==> config.mk <==
export PLATFORM = asap7
export DESIGN_NAME = simon_seq_gen
export DESIGN_NICKNAME = d
export VERILOG_FILES = /design/src/rtl/simon_seq_gen.sv
export SDC_FILE = /design/constraint.sdc
export NUM_CORES = 1
export LEC_CHECK = 0
export BUFFER_PORTS_ARGS = -buffer_cell BUFx2_ASAP7_75t_R
export CORE_MARGIN = 0.75
export CORE_UTILIZATION = 55
export CORNER = TC
export CTS_BUF_LIST = BUFx2_ASAP7_75t_R
export DETAILED_ROUTE_END_ITERATION = 6
export GPL_ROUTABILITY_DRIVEN = 0
export HOLD_SLACK_MARGIN = 8.0
export PLACE_DENSITY = 0.8
export RECOVER_POWER = 100
export SLEW_MARGIN = 20
export SYNTH_ARGS = -nofsm -noshare
export SYNTH_HDL_FRONTEND = slang
export SYNTH_SLANG_ARGS = --single-unit
export TNS_END_PERCENT = 5
==> constraint.sdc <==
# times in ps, capacitances in fF
create_clock -name clk -period 290 [get_ports clk]
set_clock_uncertainty 15 [all_clocks]
set_input_delay 0 -clock clk [delete_from_list [all_inputs] [get_ports clk]]
set_output_delay 0 -clock clk [all_outputs]
set_load 1 [all_outputs]
==> src/rtl/simon_seq_gen.sv <==
// Simon colour sequence generator: latches a game seed and replays the current round's
// colours from a Galois LFSR over a valid/ready stream.
module simon_seq_gen #(
   parameter int unsigned  MAX_LEN  = 32,
   parameter logic [31:0]  POLY     = 32'h80200003,
   parameter logic [31:0]  ZERO_SUB = 32'h00000001,
   localparam int unsigned LEN_W    = $clog2(MAX_LEN + 1)
) (
   input  logic             clk,
   input  logic             reset,
   input  logic [31:0]      seed,
   input  logic             load,
   input  logic             replay,
   input  logic             next_round,
   input  logic             color_ready,
   output logic [1:0]       color,
   output logic             color_valid,
   output logic             color_last,
   output logic             seq_done,
   output logic [LEN_W-1:0] round_len,
   output logic             max_reached
);

   typedef enum logic {
      StIdle,
      StEmit
   } state_e;

   state_e             state_q, state_d;
   logic [31:0]        seed_q, seed_d;
   logic [31:0]        lfsr_q, lfsr_d;
   logic [LEN_W-1:0]   idx_q, idx_d;
   logic [LEN_W-1:0]   len_q, len_d;
   logic               done_q, done_d;
   logic               max_q, max_d;
   logic [31:0]        lfsr_step;
   logic               emit_last;

   assign lfsr_step = (lfsr_q >> 1) ^ (lfsr_q[0] ? POLY : 32'h0);
   assign emit_last = (idx_q == len_q - LEN_W'(1));

   always_comb begin
      state_d = state_q;
      seed_d  = seed_q;
      lfsr_d  = lfsr_q;
      idx_d   = idx_q;
      len_d   = len_q;
      max_d   = max_q;
      done_d  = 1'b0;
      unique case (state_q)
         StIdle: begin
            if (load) begin
               // A zero seed would lock the LFSR at zero forever.
               seed_d = (seed == 32'h0) ? ZERO_SUB : seed;
               len_d  = LEN_W'(1);
               max_d  = 1'b0;
            end else if (replay) begin
               if (len_q != '0) begin
                  lfsr_d  = seed_q;
                  idx_d   = '0;
                  state_d = StEmit;
               end
            end else if (next_round) begin
               if (len_q < LEN_W'(MAX_LEN)) begin
                  len_d = len_q + LEN_W'(1);
               end else begin
                  max_d = 1'b1;
               end
            end
         end
         StEmit: begin
            if (color_ready) begin
               if (emit_last) begin
                  state_d = StIdle;
                  done_d  = 1'b1;
               end else begin
                  lfsr_d = lfsr_step;
                  idx_d  = idx_q + LEN_W'(1);
               end
            end
         end
         default: state_d = StIdle;
      endcase
   end

   always_ff @(posedge clk or negedge reset) begin
      if (!reset) begin
         state_q <= StIdle;
         seed_q  <= 32'h0;
         lfsr_q  <= 32'h0;
         idx_q   <= '0;
         len_q   <= '0;
         done_q  <= 1'b0;
         max_q   <= 1'b0;
      end else begin
         state_q <= state_d;
         seed_q  <= seed_d;
         lfsr_q  <= lfsr_d;
         idx_q   <= idx_d;
         len_q   <= len_d;
         done_q  <= done_d;
         max_q   <= max_d;
      end
   end

   assign color_valid = (state_q == StEmit);
   assign color       = color_valid ? lfsr_q[1:0] : 2'b00;
   assign color_last  = color_valid && emit_last;
   assign seq_done    = done_q;
   assign round_len   = len_q;
   assign max_reached = max_q;

endmodule

==> results of run 1 <==
cells by family (layout without fill, tap and decap cells):
family,Yosys count,in the layout,synth area share
other,1,79,0.0007080
buffers and inverters,57,310,0.05806
xor gates and xnor gates,12,12,0.03163
DFF,79,79,0.4848
AOI/OAI and AO/OA,123,123,0.2082
and+or+nand+nor,144,144,0.2167
layout by cell type (no fill, tap or decap), types with 2 or more instances in the layout:
cell,synthesis,final
BUFx2,25,245
DFFASRHQNx1,79,79
TIEHIx1,1,79
AO21x1,62,62
NOR2x1,39,39
AND3x1,38,38
AND2x2,34,34
AOI21x1,31,31
INVx1,27,26
BUFx3,2,22
OR4x1,10,10
XOR2x2,6,6
OA21x2,6,6
NAND2x1,6,6
OR3x1,6,6
BUFx6f,2,6
OA211x2,5,5
INVx2,0,5
XNOR2x2,4,4
OR5x1,3,3
AO22x2,3,3
AO22x1,3,3
AO32x1,3,3
OAI21x1,3,3
AND5x2,1,2
AND4x1,2,2
AO221x1,2,2
BUFx12f,0,2
through the flow:
| step | power (uW) | instance area [sq um] | TNS (ps) | utilization |
|---|---|---|---|---|
| 2_1_floorplan | 1195 | 65.36 | -328.3 | - |
| 3_3_place_gp | 1302 | 72.10 | -511.4 | 0.6469 |
| 3_5_place_dp | 1319 | 72.10 | -638.3 | 0.6469 |
| 4_1_cts | 1511 | 83.34 | -1206 | 0.7478 |
| 5_1_grt | 1593 | 87.03 | -2089 | 0.7809 |
| 6_report | 1545 | 87.03 | -1689 | 0.7809 |
final cells by class:
class                   instances  area share
clock buffers                   9    0.007539
flip-flops and latches         79      0.3441
well taps                      78     0.02614
inverters                      27     0.01374
tie cells                      79     0.03971
clock inverters                 7    0.005696
repair buffers                267      0.2371
multi-input cells             279      0.3260
power by group through the flow:
stage               combinational (uW)  sequential, uW  clock, uW
CTS                                704             651        157
global route                       761             664        169
finish                             730             656        159
detailed placement                 657             662          0
floorplan                          547             648          0
global placement                   643             660          0
tightest hold or removal path, cell delays in order:
cell	delay, ps
BUFx2	15
BUFx2	17
BUFx2	17
BUFx2	19
BUFx2	25
AND2x2	24
layer usage:
metal / part of all wire / GRT usage / up-vias
M1: - / - / 1996
M2: 0.31 / 0.2558 / 2891
M3: 0.55 / 0.2611 / 442
M4: 0.11 / 0.02676 / 48
M5: 0.031 / 0.02745 / 0
M6: 0 / 0 / 0
M7: 0 / 0 / -
worst min path at each step:
stage	start	to	slack [ps]	depth (start not counted)
detailed placement	seed[17]	seed_q[17]	11	2
finish	color_ready	seq_done	13	6
CTS	seed[24]	seed_q[24]	-34	4
global placement	seed[16]	seed_q[16]	11	2
floorplan	reset	color_valid	-36	0
global route	color_ready	seq_done	10	6
what timing repair did:
action                                  CTS  global route
setup buffers                             2             0
endpoints found under the setup margin   40            41
endpoints found under the hold margin   128            19
hold buffers                            131            53
pin swaps                                11             4
cloned                                    0             1
state kept, by name, summed over array words and instances (netlist names):
name         cells
lfsr_q          32
seed_q          32
idx_q            6
round_len        6
color_valid      1
max_reached      1
seq_done         1
==> metrics.json, run 1 <==
{
  "power_and_ir_drop": {
    "power_leakage_uw": 0.06559,
    "power.switching_fraction": 0.3657,
    "power.density_cell_area_mw_per_mm2": 17750,
    "share_clk_of_total_power": 0.103,
    "cellInternalPower_uw": 979.9,
    "power.switching_uw": 565.1,
    "seq_power_share": 0.424,
    "worst_ir_drop_vdd_v": 0.008287,
    "comb_power_share": 0.473
  },
  "cells_and_area": {
    "final.fill_count": 466,
    "sequential_area_sq_um": 29.95,
    "layout_cell_share_with_drive_strength_beyond_1": 0.4685,
    "n_antenna_cell": 0,
    "multi_input_comb_area_sq_um": 28.37,
    "syn_to_final_growth_pct": 40.88,
    "layout.nets": 780,
    "layout.cells.non_filler": 825
  },
  "yosys": {
    "synth.avg_cell_area_sq_um": 0.1485,
    "ys_ff_latch": 79,
    "yosys_warnings": 1,
    "synth_flop_cell": "DFFASRHQNx1",
    "synthesis.area_sq_um": 61.78,
    "gate_count_post_synth": 416,
    "synth-seq-area-share": 0.4848,
    "synth_cell_types": 39,
    "synth_top_cells_by_area": "DFFASRHQNx1 48%, AO21x1 8.8%, AOI21x1 5.9%, NOR2x1 5.5%, AND3x1 5.4%",
    "synth_common_cells": "79 x DFFASRHQNx1, 62 x AO21x1, 39 x NOR2x1, 38 x AND3x1, 34 x AND2x2",
    "synthMostInstantiatedCell": "DFFASRHQNx1",
    "ys_async_sr_fraction": 1.000,
    "yosys_top_cell_by_area": "DFFASRHQNx1",
    "yosys_top_cell_area_share": 0.4848
  },
  "setup_path": {
    "setup.worst_path.start": "round_len[1]",
    "timing.critical_path.depth": 7,
    "reg2regPathDepth": 7,
    "r2r-end": "lfsr_q[12]",
    "r2r_slack_ps": -44,
    "cp_top_family": "compound AO/OA/AOI/OAI gates",
    "max_stage_delay_ps": 87,
    "crit_chain": "AND4x1, XNOR2x1, OA211x2, BUFx3, AO31x2, BUFx12f, AOI21x1",
    "cp_data_required_time_ps": 322,
    "crit_slowest_cell": "DFFASRHQNx1",
    "timing.critical_path.to_type": "register",
    "setup.worst_path.end": "lfsr_q[12]",
    "arrival_ps": 366,
    "crit-reg2reg-launch": "round_len[1]",
    "worst-path-max-fanout": 19,
    "critical_path_buf_inv_count": 2,
    "criticalPathCategory": "register to register",
    "cp-start-kind": "register"
  },
  "outcome": {
    "status": "finished with violations",
    "failed_checks": "max-slew violations, negative setup slack"
  },
  "sta": {
    "final.hold.worst_slack_ps": 12.99,
    "worst_slew_margin_relative_to_its_limit": -0.1656,
    "fmax_ghz": 2.991,
    "unrepaired_setup_endpoints_after_global_routing": "true",
    "worstMarginPinSlew_ps": 373.0,
    "postLayoutSetupSlackWorst_ps": -44.29,
    "finalHoldViolations": 0,
    "timing.final.max_slew_violations": 80,
    "timing.final.crit_share": 1.153,
    "final.min_clock_period_ps": 334.3,
    "setup_viol": 71
  },
  "detailed_routing": {
    "antenna_violating_nets_post_route": 0,
    "routed-via-count": 5377,
    "route.detailed.wl_per_inst_um": 1.865,
    "detail_route.first_pass.iterations": 4,
    "routed-wl-m4_um": 166,
    "m2Wirelength_um": 478,
    "detailedRoute.firstIterationViolations": 141,
    "number_of_design_rule_violations_left_after_detail_routing": 0,
    "via_per_inst": 6.518,
    "amount_of_wire_on_m3_after_detailed_routing_um": 847,
    "drt_wl_total_um": 1539
  },
  "clock_tree": {
    "numCtsBuffers": 9,
    "cts_max_path_buffers": 2,
    "worst_setup_hold_path_clk_slew_ps": 41,
    "cts_root_buf": "BUFx2",
    "worstSkewPairLatency_ps": 67,
    "htree_levels": 3,
    "cts.sink_count": 79,
    "cts_tree": "done"
  },
  "run": {
    "max_cap_violations": 0
  },
  "global_route": {
    "globalRouteOverflowTotal": 0,
    "grt_first_pass_wirelength_um": 2282,
    "grt_pass1_vias": 4895,
    "track_usage": 0.1176,
    "grt_max_degree": 80
  },
  "placement": {
    "dp.cells": 622,
    "dp_hpwl_um": 812,
    "count_of_port_buffers_added_during_placement": 49,
    "dp_worst_setup_slack_ps": -24.63
  },
  "die": {
    "boundaryPins": 50,
    "dieArea_sq_um": 146.4,
    "coreArea_sq_um": 111.5,
    "dieWidth_um": 12.10,
    "die_outline_height_um": 12.10,
    "floorplan.initialDensity": 0.5543,
    "fp_rows": 39
  },
  "hold_path": {
    "holdCritPathClass": "input port to register"
  }
}
Power figures use the tool's default switching activity.
==> inputs of run 2 (changes only) <==
--- a/config.mk
+++ b/config.mk
@@ -5,14 +5,16 @@
 export SDC_FILE = /design/constraint.sdc
 export NUM_CORES = 1
 export LEC_CHECK = 0
+export ABC_AREA = 1
 export BUFFER_PORTS_ARGS = -buffer_cell BUFx2_ASAP7_75t_R
 export CORE_MARGIN = 0.75
-export CORE_UTILIZATION = 55
+export CORE_UTILIZATION = 56
 export CORNER = TC
 export CTS_BUF_LIST = BUFx2_ASAP7_75t_R
 export DETAILED_ROUTE_END_ITERATION = 6
 export GPL_ROUTABILITY_DRIVEN = 0
 export HOLD_SLACK_MARGIN = 8.0
+export MAX_ROUTING_LAYER = M5
 export PLACE_DENSITY = 0.8
 export RECOVER_POWER = 100
 export SLEW_MARGIN = 20
==> metrics.json, run 2 <==
{
  "die": {
    "fp_rows": {"value": 41, "change": "+5.1%"},
    "floorplan.initialDensity": {"value": 0.5758, "change": "+0.02151"},
    "dieWidth": {"value": 12.83, "unit": "um", "change": "+6.1%"},
    "boundaryPins": {"value": 50, "change": "unchanged"},
    "dieArea": {"value": 164.7, "unit": "sq um", "change": "+13%"},
    "coreArea": {"value": 124.9, "unit": "sq um", "change": "+12%"},
    "die_outline_height": {"value": 12.83, "unit": "um", "change": "+6.1%"}
  },
  "setup_path": {
    "crit_slowest_cell": "DFFASRHQNx1",
    "max_stage_delay": {"value": 83, "unit": "ps", "change": "-4 ps"},
    "arrival": {"value": 338, "unit": "ps", "change": "-28 ps"},
    "criticalPathCategory": "register to primary output",
    "cp-start-kind": "register",
    "crit-reg2reg-launch": "round_len[1]",
    "reg2regPathDepth": {"value": 11, "change": "+4"},
    "setup.worst_path.start": "round_len[1]",
    "setup.worst_path.end": "color_last",
    "r2r_slack": {"value": -63, "unit": "ps", "change": "-18 ps"},
    "cp_data_required_time": {"value": 275, "unit": "ps", "change": "-47 ps"},
    "crit_chain": "NAND2x2, NOR2x2, XOR2x2, NOR2x1, OAI21x1, NOR3x1, BUFx10, BUFx6f",
    "timing.critical_path.to_type": "primary output",
    "worst-path-max-fanout": {"value": 5, "change": "-14"},
    "r2r-end": "lfsr_q[8]"
  },
  "cells_and_area": {
    "final_cell_area": {"value": 98.05, "unit": "sq um", "change": "+13%"},
    "reg.largest.list": "lfsr_q x32, seed_q x32",
    "syn_to_final_growth_pct": 36.30,
    "layout_commonest_cell": "BUFx2",
    "layout.nets": {"value": 902, "change": "+16%"},
    "layout_cell_share_with_drive_strength_beyond_1": {"value": 0.4212, "change": "-0.04737"},
    "layout_common_cells": "233 x BUFx2, 79 x DFFASRHQNx1, 79 x TIEHIx1, 72 x INVx1, 72 x AO21x1",
    "n_antenna_cell": {"value": 0, "change": "unchanged"}
  },
  "power_and_ir_drop": {
    "worst_ir_drop_vdd": {"value": 0.01113, "unit": "V", "change": "+34%"},
    "design_power_total": {"value": 2001, "unit": "uW", "change": "+30%"},
    "power.density_cell_area": {"value": 20410, "unit": "mW/mm^2", "change": "+15%"},
    "comb_power_share": {"value": 0.633, "change": "+0.160"},
    "power.switching": {"value": 906.6, "unit": "uW", "change": "+60%"},
    "power_leakage": {"value": 0.07186, "unit": "uW", "change": "+9.6%"},
    "cellInternalPower": {"value": 1094, "unit": "uW", "change": "+12%"},
    "seq_power_share": {"value": 0.287, "change": "-0.137"},
    "share_clk_of_total_power": {"value": 0.080, "change": "-0.023"},
    "power.switching_fraction": {"value": 0.4531, "change": "+0.08733"}
  },
  "run": {
    "max_cap_violations": {"value": 0, "change": "unchanged"}
  },
  "clock_tree": {
    "numCtsBuffers": {"value": 9, "change": "unchanged"},
    "cts_root_buf": "BUFx2",
    "htree_levels": {"value": 3, "change": "unchanged"},
    "cts_tree": "done",
    "cts.sink_count": {"value": 79, "change": "unchanged"},
    "worstSkewPairLatency": {"value": 69, "unit": "ps", "change": "+3 ps"},
    "cts_max_path_buffers": {"value": 2, "change": "unchanged"},
    "worst_setup_hold_path_clk_slew": {"value": 41, "unit": "ps", "change": "about the same"}
  },
  "outcome": {
    "status": "finished with violations",
    "failed_checks": "negative setup slack"
  },
  "sta": {
    "final.min_clock_period": {"value": 353.4, "unit": "ps", "change": "+19.12 ps"},
    "setup_viol": {"value": 65, "change": "-8.5%"},
    "worstMarginPinSlew": {"value": 282.3, "unit": "ps", "change": "-90.67 ps"},
    "final.hold.worst_slack": {"value": 12.60, "unit": "ps", "change": "-0.3940 ps"},
    "timing.final.max_slew_violations": {"value": 0, "change": "-100%"},
    "postLayoutSetupSlackWorst": {"value": -63.42, "unit": "ps", "change": "-19.12 ps"},
    "timing.final.crit_share": {"value": 1.219, "change": "+0.06594"},
    "unrepaired_setup_endpoints_after_global_routing": "true",
    "fmax": {"value": 2.830, "unit": "GHz", "change": "-5.4%"},
    "worst_slew_margin_relative_to_its_limit": {"value": 0.1177, "change": "+0.2833"},
    "finalHoldViolations": {"value": 0, "change": "unchanged"}
  },
  "yosys": {
    "gate_count_post_synth": {"value": 532, "change": "+28%"},
    "synth-seq-area-share": {"value": 0.4163, "change": "-0.06848"},
    "synthMostInstantiatedCell": "DFFASRHQNx1",
    "synth_common_cells": "79 x DFFASRHQNx1, 72 x AO21x1, 72 x INVx1, 62 x NOR2x1, 47 x OAI21x1",
    "ys_async_sr_fraction": {"value": 1.000, "change": "unchanged"},
    "yosys_top_cell_by_area": "DFFASRHQNx1",
    "synth_cell_types": {"value": 27, "change": "-31%"},
    "synth.avg_cell_area": {"value": 0.1352, "unit": "sq um", "change": "-8.9%"},
    "synth_top_cells_by_area": "DFFASRHQNx1 42%, AO21x1 8.8%, NAND2x2 8.3%, OAI21x1 7.6%, NOR2x1 7.5%",
    "ys_ff_latch": {"value": 79, "change": "unchanged"},
    "synth_flop_cell": "DFFASRHQNx1",
    "yosys_warnings": {"value": 1, "change": "unchanged"},
    "synthesis.area": {"value": 71.94, "unit": "sq um", "change": "+16%"},
    "yosys_top_cell_area_share": {"value": 0.4163, "change": "-0.06848"}
  },
  "detailed_routing": {
    "via_per_inst": {"value": 6.175, "change": "-5.3%"},
    "route.detailed.wl_per_inst": {"value": 1.697, "unit": "um", "change": "-9.0%"},
    "antenna_violating_nets_post_route": {"value": 0, "change": "unchanged"},
    "amount_of_wire_on_m3_after_detailed_routing": {"value": 896, "unit": "um", "change": "+5.8%"},
    "routed-via-count": {"value": 5872, "change": "+9.2%"},
    "routed-wl-m4": {"value": 144, "unit": "um", "change": "-13%"},
    "drt_wl_total": {"value": 1614, "unit": "um", "change": "+4.9%"},
    "detailedRoute.firstIterationViolations": {"value": 115, "change": "-18%"},
    "highest_layer": "M5",
    "number_of_design_rule_violations_left_after_detail_routing": {"value": 0, "change": "unchanged"},
    "m2Wirelength": {"value": 520, "unit": "um", "change": "+8.8%"},
    "detail_route.first_pass.iterations": {"value": 4, "change": "unchanged"}
  },
  "placement": {
    "detailed_place.area": {"value": 82.96, "unit": "sq um", "change": "+15%"},
    "count_of_port_buffers_added_during_placement": {"value": 49, "change": "unchanged"},
    "dp_hpwl": {"value": 921.2, "unit": "um", "change": "+13%"},
    "dp_worst_setup_slack": {"value": -54.39, "unit": "ps", "change": "-29.76 ps"}
  },
  "hold_path": {
    "holdCritPathClass": "input port to register"
  },
  "global_route": {
    "grt_max_degree": {"value": 63, "change": "-21%"},
    "track_usage": {"value": 0.1601, "change": "+0.04254"},
    "grt_first_pass_wirelength": {"value": 2601, "unit": "um", "change": "+14%"},
    "grt_pass1_vias": {"value": 5697, "change": "+16%"},
    "globalRouteOverflowTotal": {"value": 0, "change": "unchanged"}
  }
}
-- run 2: logic make-up after synthesis --
kind of cell | share of synthesized area
flip-flops | 0.4163
XOR/XNOR | 0.01338
buffers and inverters | 0.08816
AND/OR/NAND/NOR | 0.2872
AO/OA/AOI/OAI | 0.1944
other | 0.0006080
-- run 2: area by class of cell --
cell class / count / area [sq um]
Clock buffer: 9 / 0.6561
Sequential cell: 79 / 29.95
Timing Repair Buffer: 276 / 21.93
Fill cell: 510 / 26.89
Multi-Input combinational cell: 345 / 35.90
Tap cell: 82 / 2.391
Inverter: 74 / 3.266
Tie cell: 79 / 3.455
Clock inverter: 7 / 0.5103
-- run 2: per-layer routing --
metal / vias to the layer above / GRT usage
M6: 0 / -
M3: 364 / 0.2727
M1: 2264 / -
M5: 0 / 0.04032
M4: 54 / 0.02125
M7: - / -
M2: 3190 / 0.2607
-- run 2: power groups by stage --
stage	sequential [uW]	combinational [uW]	clock (uW)
detailed placement	581	1090	0
global placement	579	1070	0
CTS	571	1220	160
floorplan	563	963	0
global route	581	1320	172
finish	574	1270	161
-- run 2: timing repair --
item | in CTS | in global routing
hold buffers | 156 | 18
setup buffers | 3 | 5
endpoints found under the setup margin | 44 | 46
pin swaps | 15 | 14
hold endpoints to repair | 158 | 13
resized for setup | 13 | 6
cloned | 1 | 0
-- run 2: worst min-delay path by stage --
stage | start | endpoint | slack, ps | depth (start not counted)
finish | seed[13] | seed_q[0] | 13 | 8
global route | seed[5] | seed_q[5] | 8 | 7
CTS | seed[29] | seed_q[29] | -21 | 5
detailed placement | reset | seed_q[26] | -0.7 | 1
global placement | reset | seed_q[26] | -1 | 1
floorplan | reset | color_valid | -36 | 0
-- run 2: critical path, delay by kind of cell (launching register included) --
kind | cells | cell delay (ps)
buffers and inverters | 2 | 43
AND/OR/NAND/NOR | 4 | 82
flip-flops | 1 | 83
AO/OA/AOI/OAI | 1 | 20
XOR/XNOR | 1 | 39
-- run 2: stage by stage --
step / cells / setup TNS [ps] / util
2_1_floorplan: 610 / -1359 / -
3_3_place_gp: 752 / -1689 / 0.6640
3_5_place_dp: 752 / -2008 / 0.6640
4_1_cts: 928 / -2072 / 0.7714
5_1_grt: 951 / -3465 / 0.7848
6_report: 951 / -2882 / 0.7848
